==> config.mk <==
export PLATFORM = asap7
export DESIGN_NAME = johnson_decoder_mon
export DESIGN_NICKNAME = d
export VERILOG_FILES = /design/src/rtl/johnson_decoder_mon.sv
export SDC_FILE = /design/constraint.sdc
export NUM_CORES = 1
export LEC_CHECK = 0
export ABC_AREA = 1
export BUFFER_PORTS_ARGS = -buffer_cell BUFx2_ASAP7_75t_R
export CAP_MARGIN = 20
export CORE_MARGIN = 1
export CORE_UTILIZATION = 55
export CORNER = BC
export CTS_CLUSTER_SIZE = 24
export DETAILED_ROUTE_END_ITERATION = 10
export GPL_TIMING_DRIVEN = 0
export PLACE_DENSITY = 0.8
export SLEW_MARGIN = 20
export SYNTH_ARGS = -nofsm -noshare
export SYNTH_HDL_FRONTEND = slang
export SYNTH_SLANG_ARGS = --single-unit
==> constraint.sdc <==
# times in ps, capacitances in fF
create_clock -name clk -period 270 [get_ports clk]
set_input_delay 27 -clock clk [delete_from_list [all_inputs] [get_ports clk]]
set_output_delay 27 -clock clk [all_outputs]
set_load 2 [all_outputs]
==> src/rtl/johnson_decoder_mon.sv <==
// johnson_decoder_mon: receive-side monitor for a WIDTH-bit Johnson code stream.
// Decodes each valid sample to its ring position, flags illegal codes, and
// tracks +1 continuity to report lock / loss-of-lock.
// Optional macro JDEC_ERR_CNT_EN builds a saturating error counter on err_cnt;
// without it err_cnt is tied to 0.
//
// Handshake: in_valid qualifies count for one cycle, with no backpressure.
// All outputs update on the clock edge that samples in_valid=1. With
// in_valid=0, state holds and the error pulses drop to 0.
//
// fsm_state exposes the FSM state: 0=UNLOCK, 1=ACQ, 2=LOCKED.
module johnson_decoder_mon #(
   parameter  int WIDTH    = 3,
   parameter  int LOCK_CNT = 3,
   parameter  int ERR_W    = 8,
   localparam int IW       = $clog2(2*WIDTH)
) (
   input  logic             clk,
   input  logic             rst,
   input  logic             in_valid,
   input  logic [WIDTH-1:0] count,
   output logic [IW-1:0]    index,
   output logic             code_ok,
   output logic             locked,
   output logic             seq_err,
   output logic             ill_err,
   output logic [ERR_W-1:0] err_cnt,
   output logic [1:0]       fsm_state
);

   typedef enum logic [1:0] {
      S_UNLOCK = 2'd0,
      S_ACQ    = 2'd1,
      S_LOCKED = 2'd2
   } state_t;

   localparam logic [WIDTH-1:0] ALL_ONES = {WIDTH{1'b1}};
   localparam logic [IW-1:0]    LAST_IDX = IW'(2*WIDTH-1);
   localparam logic [IW-1:0]    RING_LEN = IW'(2*WIDTH);
   localparam logic [3:0]       LOCK_N   = 4'(LOCK_CNT);

   state_t          state_q, state_d;
   logic [3:0]      run_q, run_d;
   // The previous ring position is always equal to the published index,
   // so index_q serves as both.
   logic [IW-1:0]   index_q, index_d;
   logic            ok_q, ok_d;
   logic            seq_q, seq_d;
   logic            ill_q, ill_d;

   logic [IW-1:0]   ones;
   logic            legal;
   logic [IW-1:0]   dec_idx;
   logic [IW-1:0]   step_idx;
   logic            is_step;
   logic            is_hold;

   // Decode the sampled code: legality, ones count and ring position.
   always_comb begin
      ones  = '0;
      legal = 1'b0;
      for (int i = 0; i < WIDTH; i++) begin
         ones = ones + IW'(count[i]);
      end
      // Leading-ones form 1^k 0^(W-k), k = 0..W.
      for (int k = 0; k <= WIDTH; k++) begin
         if (count == ~(ALL_ONES >> k)) legal = 1'b1;
      end
      // Trailing-ones form 0^(W-k) 1^k, k = 1..W-1.
      for (int k = 1; k < WIDTH; k++) begin
         if (count == (ALL_ONES >> (WIDTH-k))) legal = 1'b1;
      end
      if (count == '0 || count[WIDTH-1]) dec_idx = ones;
      else                               dec_idx = RING_LEN - ones;
   end

   // Classify the decoded position against the previous one.
   always_comb begin
      step_idx = (index_q == LAST_IDX) ? '0 : index_q + 1'b1;
      is_step  = (dec_idx == step_idx);
      is_hold  = (dec_idx == index_q);
   end

   // Next-state and output logic for the lock FSM.
   always_comb begin
      state_d = state_q;
      run_d   = run_q;
      index_d = index_q;
      ok_d    = ok_q;
      seq_d   = 1'b0;
      ill_d   = 1'b0;
      if (in_valid) begin
         if (!legal) begin
            ok_d    = 1'b0;
            ill_d   = 1'b1;
            state_d = S_UNLOCK;
            run_d   = '0;
         end else begin
            ok_d    = 1'b1;
            index_d = dec_idx;
            case (state_q)
               S_UNLOCK: begin
                  state_d = S_ACQ;
                  run_d   = '0;
               end
               S_ACQ: begin
                  if (is_step) begin
                     run_d = run_q + 4'd1;
                     if (run_q + 4'd1 == LOCK_N) state_d = S_LOCKED;
                  end else if (!is_hold) begin
                     run_d = '0;
                  end
               end
               S_LOCKED: begin
                  if (!is_step && !is_hold) begin
                     seq_d   = 1'b1;
                     state_d = S_ACQ;
                     run_d   = '0;
                  end
               end
               default: begin
                  state_d = S_UNLOCK;
                  run_d   = '0;
               end
            endcase
         end
      end
   end

   // State and output registers.
   always_ff @(posedge clk or negedge rst) begin
      if (!rst) begin
         state_q <= S_UNLOCK;
         run_q   <= '0;
         index_q <= '0;
         ok_q    <= 1'b0;
         seq_q   <= 1'b0;
         ill_q   <= 1'b0;
      end else begin
         state_q <= state_d;
         run_q   <= run_d;
         index_q <= index_d;
         ok_q    <= ok_d;
         seq_q   <= seq_d;
         ill_q   <= ill_d;
      end
   end

   assign index     = index_q;
   assign code_ok   = ok_q;
   assign locked    = (state_q == S_LOCKED);
   assign seq_err   = seq_q;
   assign ill_err   = ill_q;
   assign fsm_state = state_q;

`ifdef JDEC_ERR_CNT_EN
   logic [ERR_W-1:0] err_q;

   // Count error pulses in the same update that raises them; saturate at max.
   always_ff @(posedge clk or negedge rst) begin
      if (!rst) begin
         err_q <= '0;
      end else if ((seq_d || ill_d) && (err_q != {ERR_W{1'b1}})) begin
         err_q <= err_q + 1'b1;
      end
   end

   assign err_cnt = err_q;
`else
   assign err_cnt = '0;
`endif

endmodule
==> run_results.csv, run 1 <==
group,metric,value,unit
status,outcome,"completed",
critical_path,cp_num_buf_inv,2,
clocking,cts_tree,"done",
timing,finalCritPeriodShare,79.33,%
cells_and_area,final_common_cell,"BUFx2",
timing,maxSlewHeadroom,81.77,%
placed_design,io_buffers,12,
clocking,clkSinkCount,12,
synth,synth-main-ff-cell,"DFFASRHQNx1",
drt,avgViaCountPerCell,4.936,
placed_design,dp.cells,198,
clocking,cts_htree_levels,1,
die,die_area,54.69,µm²
drt,dr_total_vias,1002,
timing,setup_violations,0,
synth,seq_area_frac_synth,28.42,%
grt,grt_use_total,5.781,%
critical_path,cp_top_family,"simple AND/OR/NAND/NOR gates",
timing,hold_violations,0,
timing,setup_tns,0,ps
grt,grt-ovfl-total,0,
run,cap_violations,0,
power,swShare,43.82,%
critical_path,ff2ff_setup_slack,56,ps
timing,whs,8.526,ps
synth,synthArstFlopShare,100.0,%
synth,syn_inst,130,
timing,skew,1.828,ps
power,p_comb_share,55.5,%
cells_and_area,finalNetCount,172,
critical_path,startpoint_type,"flip-flop",
clocking,path_clk_slew,17,ps
synth,ys_seq_elements,12,
die,die_h,7.395,µm
critical_path,slowest_delay,44,ps
critical_path,critical_path.slowest_cell,"DFFASRHQNx1",
die,coreArea,27.43,µm²
power,power_frac_clock,18.4,%
critical_path,r2r-end,"fsm_state[1]",
timing,rsz0062_at_grt,"no",
synth,yosys_warnings,1,
synth,avgSynthCellArea,0.1231,µm²
placed_design,place_hpwl,198.3,µm
cells_and_area,drive_gt1_share,30.30,%
clocking,clockRootBuffer,"BUFx2",
critical_path,cp.required,287,ps
drt,antenna_left,0,
grt,grt_first_pass_wirelength,395,µm
drt,remaining_drc_errors,0,
timing,min_period,214.2,ps
critical_path,r2r-start,"index[0]",
cells_and_area,layout_common_cells,"24 x BUFx2, 19 x INVx1, 15 x NAND2x1, 14 x NOR2x1",
critical_path,path_max_fanout,6,
synth,syn-cell-area,16.01,µm²
die,fp-row-count,19,
drt,drtIter0Drc,16,
drt,dr.pass1.iters,2,
cells_and_area,fin_cells,203,
critical_path,setup.worst_path.class,"flip-flop to flip-flop",
power,leakage,10.24,nW
power,p_sw,127.9,µW
clocking,cts_resized,0,
clocking,cts_max_path_buffers,2,
critical_path,path_cells,"BUFx6f -> INVx3 -> NAND2x1 -> OAI21x1 -> XOR2x2 -> NAND2x1 -> NOR2x2 -> OAI21x1 -> NAND2x2 -> NOR2x1 -> AOI21x1",
placed_design,gp_congestion,0.4761,
power,finalPower,291.8,µW
timing,timing_worst_slew_pin_value,58.34,ps
cells_and_area,area_growth,20.22,%
power,cellInternalPower,163.9,µW
power,ir_drop,7934,µV
die,fp.dieW,7.395,µm
power,seqPwrFrac,26.1,%
grt,first_global_vias,1027,
synth,synthDistinctLibCells,24,
die,ios,23,
min_path,min_path_type,"input port to asynchronous set/reset pin",
critical_path,critPathArrivalTime,231,ps
timing,fmax,4669,MHz
clocking,clock_latency,30,ps
critical_path,endpoint_kind,"flip-flop",
die,start_util,58.37,%
clocking,cts_made_buffers,3,
power,power.density,15160,nW/µm²
grt,grt_max_degree,13,
critical_path,reg2regPathDepth,11,
cells_and_area,diodes,0,
drt,wl,225,µm
timing,slew_viol_final,0,
drt,routedWlPerCell,1.108,µm
cell families after synthesis:
logic type,after synthesis,share of synthesized area (%)
flip-flops,12,28.42
AO/OA/AOI/OAI,22,15.12
buffers and inverters,35,13.21
XOR/XNOR,13,13.39
AND/OR/NAND/NOR,46,29.33
other,2,0.5464
flip-flops by register name, indices dropped and copies added (netlist names):
signal	flops
run_q	4
index	3
fsm_state	2
code_ok	1
ill_err	1
seq_err	1
stage by stage:
| stage | instance area [µm²] | util [%] | setup WS, ps |
|---|---|---|---|
| global placement | 18.78 | 68.47 | 60.09 |
| global route | 19.25 | 70.18 | 48.01 |
| detailed placement | 18.78 | 68.47 | 58.58 |
| CTS | 19.25 | 70.18 | 55.38 |
| finish | 19.25 | 70.18 | 55.82 |
| floorplan | 16.80 | - | 63.06 |
metal layers:
metal  vias up  track usage, %  routed length (µm)
M5           0           2.202                   7
M2         532           12.28                  86
M6           0               0                   0
M7           -               0                   0
M1         429               -                   -
M3          33           11.68                 108
M4           8           2.235                  21
cell usage after synthesis, types with 4 or more instances:
master	count	share of area, %
AO21x1	5	2.7
AOI21x1	5	3.6
BUFx2	8	3.6
DFFASRHQNx1	12	28
INVx1	19	5.2
NAND2x1	15	8.2
NAND3x1	4	4.0
NOR2x1	14	7.7
OAI21x1	12	8.7
XOR2x1	4	4.4
XOR2x2	8	8.0
how the worst max path moves through the flow:
stage / slack [ps] / cells past startpoint / end / start
2_1_floorplan: 63 / 10 / fsm_state[1] / index[2]
3_3_place_gp: 60 / 9 / fsm_state[0] / index[2]
3_5_place_dp: 59 / 10 / fsm_state[1] / index[2]
4_1_cts: 55 / 11 / fsm_state[1] / index[0]
5_1_grt: 48 / 9 / fsm_state[0] / index[2]
6_report: 56 / 11 / fsm_state[1] / index[0]
timing repair:
action | 4_1_cts | 5_1_grt
setup buffers | 0 | 0
hold buffers | 1 | 0
endpoints found under the setup margin | 0 | 0
hold endpoints to repair | 12 | 0
power by group through the flow:
stage / clock, mW / combinational, mW / sequential [mW]
after floorplan: 0 / 0.139 / 0.0765
after global placement: 0 / 0.161 / 0.0775
after detailed placement: 0 / 0.163 / 0.0778
after CTS: 0.0544 / 0.163 / 0.0765
after global routing: 0.0564 / 0.170 / 0.0775
final: 0.0536 / 0.162 / 0.0763
area by class of cell:
type / instances / area [µm²]
Timing Repair Buffer: 13 / 0.9477
Sequential cell: 12 / 4.549
Buffer: 11 / 0.9623
Tap cell: 38 / 1.108
Fill cell: 157 / 8.179
Multi-Input combinational cell: 81 / 9.258
Inverter: 24 / 1.152
Tie cell: 20 / 0.8748
Clock buffer: 4 / 0.3937
Note: power is estimated with default switching activity, not from simulation.
==> run 2, diff against run 1 <==
CORE_UTILIZATION = 50   (was 55)
PLACE_DENSITY = 0.77   (was 0.8)
clock period = 181 ps   (was 270 ps; I/O delays follow)
==> run 2 against run 1 <==
The flow now finishes with violations (setup timing); final cell count up 5.9%; flip-flop and latch count unchanged; via count increased by 6.5%; hold slack worse by 3.0 ps; global-route usage grew 0.16 points; setup slack got worse by 81 ps; maximum frequency increased by 3.9%; final area rose by 6.5%; sequential share of layout area fell by 1.4 points; clock skew down 0.18 ps; utilization down 2.6 points; critical path depth is the same; critical endpoint is now fsm_state[0].
==> run_results.csv, run 2 (synthesis gave the netlist of run 1 again) <==
group,metric,value,unit
status,outcome,"finished, violations left",
status,violations,"setup timing",
critical_path,critPathArrivalTime,225,ps
run,cap_violations,0,
cells_and_area,largest_reg_flops,4,
die,start_util,52.79,%
critical_path,startpoint_type,"flip-flop",
power,p_comb_share,58.9,%
cells_and_area,layout_common_cells,"26 x BUFx2, 18 x INVx1, 14 x NOR2x1, 13 x NAND2x1",
critical_path,cp_top_family,"simple AND/OR/NAND/NOR gates",
clocking,cts_max_path_buffers,2,
cells_and_area,regMostFlops,"run_q",
drt,drtIter0Drc,16,
clocking,cts_made_buffers,3,
power,power.density,22940,nW/µm²
timing,min_period,206.2,ps
timing,finalCritPeriodShare,113.9,%
power,swShare,43.43,%
drt,remaining_drc_errors,0,
grt,first_global_vias,1055,
critical_path,endpoint_kind,"flip-flop",
grt,grt_max_degree,12,
grt,grt_first_pass_wirelength,457,µm
critical_path,critical_path.slowest_cell,"DFFASRHQNx1",
die,die_area,58.65,µm²
critical_path,cp_num_buf_inv,2,
die,coreArea,30.33,µm²
clocking,path_clk_slew,17,ps
timing,skew,1.647,ps
cells_and_area,final_common_cell,"BUFx2",
clocking,clockRootBuffer,"BUFx2",
power,seqPwrFrac,23.8,%
min_path,min_path_type,"input port to flip-flop",
cells_and_area,fill_cells,167,
drt,dr_total_vias,1067,
die,fp.dieW,7.658,µm
timing,setup_violations,6,
critical_path,cp.required,199,ps
cells_and_area,area_growth,28.05,%
clocking,cts_htree_levels,1,
timing,setup_slack,-25.19,ps
power,p_sw,204.2,µW
placed_design,gp_congestion,0.4840,
power,ir_drop,13600,µV
critical_path,path_cells,"BUFx6f -> INVx6 -> NAND2x1 -> NAND2x1 -> XOR2x2 -> NAND2x2 -> NOR2x2 -> OAI21x1 -> NAND2x2 -> NOR2x1 -> AOI21x1",
timing,rsz0062_at_grt,"yes",
die,fp-row-count,20,
clocking,cts_tree,"done",
clocking,clkSinkCount,12,
timing,fmax,4850,MHz
timing,hold_violations,0,
cells_and_area,drive_gt1_share,36.00,%
die,die_h,7.658,µm
grt,grt_use_total,5.938,%
power,power_frac_clock,17.4,%
placed_design,place_hpwl,202.7,µm
cells_and_area,diodes,0,
clocking,clock_latency,30,ps
timing,maxSlewHeadroom,82.03,%
drt,dr.pass1.iters,2,
drt,antenna_left,0,
power,finalPower,470.2,µW
cells_and_area,finalNetCount,182,
power,cellInternalPower,266.0,µW
timing,timing_worst_slew_pin_value,57.50,ps
drt,wl,254,µm
drt,routedWlPerCell,1.181,µm
placed_design,io_buffers,12,
timing,slew_viol_final,0,
critical_path,setup.worst_path.class,"flip-flop to flip-flop",
grt,grt-ovfl-total,0,
critical_path,path_max_fanout,6,
cells_and_area,final_util,67.60,%
power,leakage,11.34,nW
critical_path,slowest_delay,44,ps
die,ios,23,
drt,avgViaCountPerCell,4.963,
==> run 2: cell types whose count changed in the layout (fill, tap and decap cells not counted), sizes merged <==
cell	delta
BUF	+10
==> run 2: cell type report <==
| class | count | area [µm²] | area share, % |
|---|---|---|---|
| tap | 40 | 1.166 | 5.690 |
| multi-input combinational | 81 | 9.375 | 45.73 |
| buffer | 11 | 0.9623 | 4.694 |
| tie | 20 | 0.8748 | 4.267 |
| sequential | 12 | 4.549 | 22.19 |
| timing repair buffer | 23 | 1.968 | 9.602 |
| inverter | 24 | 1.210 | 5.903 |
| clock buffer | 4 | 0.3937 | 1.920 |
==> run 2: worst reg2reg max path, stage delays in order, from the launching register on <==
cell and delay [ps]:
DFFASRHQNx1 44, BUFx6f 18, INVx6 9, NAND2x1 8, NAND2x1 9, XOR2x2 29, NAND2x2 10, NOR2x2 11
OAI21x1 11, NAND2x2 20, NOR2x1 15, AOI21x1 10
==> run 2: metal layers <==
layer  wire length, µm  track usage [%]  vias up
M7                   0                0        -
M6                   0                0        0
M5                   6            1.659        0
M4                  22            1.837        9
M3                 135            12.33       40
M2                  89            13.04      568
M1                   -                -      450
==> run 2: worst paths after layout <==
check,start,endpoint,slack [ps],depth (start not counted)
min in group asynchronous,rst,fsm_state[1],10,3
max reg2reg,index[0],fsm_state[0],-25,11
min,in_valid,seq_err,6,2
max in group asynchronous,rst,run_q[1],136,4
min reg2reg,fsm_state[1],fsm_state[1],48,1
max,index[0],fsm_state[0],-25,11
==> run 2: what timing repair did <==
item	CTS	global route
cloned	0	0
gates resized for setup	1	0
endpoints found under the setup margin	6	7
pin swaps	7	11
hold buffers	3	0
setup buffers	6	2
hold endpoints to repair	12	0
==> run 2: stage by stage <==
step | setup TNS [ps] | setup slack [ps] | instances | instance area [µm²] | hold slack [ps]
3_5_place_dp | -158.6 | -28.76 | 200 | 18.95 | 22.49
4_1_cts | -141.9 | -25.69 | 213 | 20.27 | 6.533
2_1_floorplan | -106.5 | -19.52 | 148 | 16.91 | 1.197
3_3_place_gp | -147.5 | -26.67 | 200 | 18.95 | 22.56
6_report | -139.8 | -25.19 | 215 | 20.50 | 5.521
5_1_grt | -187.2 | -33.27 | 215 | 20.50 | 5.606
==> run 2: power groups by stage <==
stage	sequential (mW)	combinational, mW	clock, mW
2_1_floorplan	0.114	0.211	0
3_5_place_dp	0.117	0.247	0
6_report	0.112	0.277	0.0817
4_1_cts	0.112	0.271	0.0818
5_1_grt	0.113	0.289	0.0859
3_3_place_gp	0.116	0.245	0
==> run 3, diff against run 2 <==
CELL_PAD_IN_SITES_DETAIL_PLACEMENT = 0   (was not set)
CELL_PAD_IN_SITES_GLOBAL_PLACEMENT = 1   (was not set)
CORE_UTILIZATION = 39   (was 50)
PLACE_DENSITY = not set   (was 0.77)
PLACE_DENSITY_LB_ADDON = 0.1   (was not set)
SLEW_MARGIN = not set   (was 20)
==> run 3 against run 2 <==
The run still ends with setup timing unresolved; power about the same; clock skew fell by 0.063 ps; critical path depth unchanged; combinational power barely moved; first-iteration DRC count shrank 38%; sequential share of layout area shrank 0.28 points; final area rose by 1.3%; clock power rose by 0.6%; final cell count up 3.3%; largest power group unchanged.
==> run_results.csv, run 3 (synthesis gave the netlist of run 1 again) <==
group,metric,value,unit
status,violations,"setup timing",
drt,remaining_drc_errors,0,
critical_path,endpoint_kind,"flip-flop",
cells_and_area,area_growth,29.69,%
timing,setup_violations,6,
clocking,path_clk_slew,17,ps
grt,first_global_vias,1043,
cells_and_area,layout_common_cells,"26 x BUFx2, 18 x INVx1, 14 x NOR2x1",
drt,drtIter0Drc,10,
grt,grt_max_degree,9,
timing,timing_worst_slew_pin_value,52.76,ps
drt,routedWlPerCell,1.149,µm
timing,skew,1.584,ps
grt,grt_first_pass_wirelength,436,µm
timing,fmax,4903,MHz
timing,maxSlewHeadroom,83.51,%
cells_and_area,final_common_cell,"BUFx2",
placed_design,preCtsSetupSlack,-28.45,ps
run,cap_violations,0,
cells_and_area,multi_input_area,9.433,µm²
die,die_h,8.406,µm
clocking,cts_htree_levels,1,
cells_and_area,fin_cells,222,
power,ir_drop,5871,µV
die,fp.dieW,8.406,µm
die,fp-row-count,23,
timing,min_period,203.9,ps
drt,avgViaCountPerCell,4.703,
power,leakage,11.45,nW
clocking,clkSinkCount,12,
cells_and_area,drive_gt1_share,36.93,%
clocking,clockRootBuffer,"BUFx2",
die,coreArea,39.57,µm²
placed_design,dp.cells,206,
die,die_area,70.66,µm²
critical_path,path_max_fanout,6,
critical_path,startpoint_type,"flip-flop",
power,power.density,22670,nW/µm²
drt,antenna_left,0,
clocking,cts_made_buffers,3,
critical_path,setup.worst_path.class,"flip-flop to flip-flop",
placed_design,gp_congestion,0.4807,
cells_and_area,seqCellArea,4.549,µm²
timing,hold_violations,0,
cells_and_area,final_util,52.47,%
critical_path,critPathArrivalTime,221,ps
clocking,cts_tree,"done",
grt,grt-ovfl-total,0,
placed_design,place_hpwl,207.1,µm
timing,rsz0062_at_grt,"yes",
clocking,cts_max_path_buffers,2,
min_path,min_path_cells,2,
status,outcome,"finished, violations left",
grt,grt_use_total,4.987,%
clocking,clock_latency,30,ps
drt,wl,255,µm
placed_design,io_buffers,12,
die,start_util,40.46,%
cells_and_area,regMostFlops,"run_q",
min_path,min_path_type,"input port to flip-flop",
timing,slew_viol_final,0,
cells_and_area,diodes,0,
power,finalPower,470.6,µW
timing,setup_slack,-22.95,ps
critical_path,reg2regPathDepth,11,
timing,finalCritPeriodShare,112.7,%
die,ios,23,
cells_and_area,largest_reg_flops,4,
cells_and_area,finalNetCount,183,
drt,dr.pass1.iters,2,
drt,dr_total_vias,1044,
critical_path,cp.required,198,ps
cells_and_area,fill_cells,244,
==> run 3: cell count changes in the layout (fill, tap and decap cells not counted) <==
| cell | change |
|---|---|
| NAND2x1 | -1 |
| NAND2x2 | +1 |
| BUFx6f | -1 |
| BUFx3 | +2 |
==> run 3: final timing paths <==
check | start | endpoint | slack (ps)
worst max-delay path | index[0] | fsm_state[1] | -23
worst min-delay path | in_valid | seq_err | 5
worst max register to register | index[0] | fsm_state[1] | -23
worst min register to register | code_ok | code_ok | 48
max in group asynchronous | rst | run_q[0] | 140
min in group asynchronous | rst | ill_err | 5
==> run 3: per-layer routing <==
metal	track usage, %	wire length, µm
M7	0	0
M6	0	0
M5	1.701	8
M4	2.521	24
M3	8.754	114
M2	11.63	109
==> run 3: worst max-delay path, stage by stage, from the launching register on <==
cell	delay [ps]
DFFASRHQNx1	44
BUFx6f	18
INVx6	8
NAND2x2	6
OAI21x1	11
XOR2x2	28
NAND2x2	9
NOR2x2	11
OAI21x1	10
NAND2x2	20
NOR2x1	12
AOI21x1	10
==> run 3: where the power goes <==
part / internal, mW / switching (mW) / total, mW
clock network: 0.0470 / 0.0351 / 0.0822
logic: 0.124 / 0.154 / 0.277
registers: 0.0953 / 0.0160 / 0.111
total: 0.266 / 0.205 / 0.471
==> run 3: what timing repair did <==
item,4_1_cts,5_1_grt
gates resized for setup,0,2
setup buffers,8,1
endpoints found under the setup margin,6,7
pin swaps,7,16
hold buffers,3,0
hold endpoints to repair,12,0
==> run 3: metrics by stage <==
stage / area, µm² / hold slack, ps / setup TNS [ps]
after global routing: 20.76 / 3.734 / -178.5
after global placement: 19.13 / 22.20 / -154.0
after CTS: 20.50 / 4.648 / -145.5
after floorplan: 16.91 / 1.197 / -106.5
after detailed placement: 19.13 / 22.17 / -155.6
final: 20.76 / 4.661 / -131.3
==> run 3: final cells by class <==
cell class / count / share of cell area, %
inverters: 24 / 5.829
tie cells: 20 / 4.213
repair buffers: 24 / 9.621
clock buffers: 4 / 1.896
flip-flops and latches: 12 / 21.91
multi-input cells: 81 / 45.44
well taps: 46 / 6.461
plain buffers: 11 / 4.635
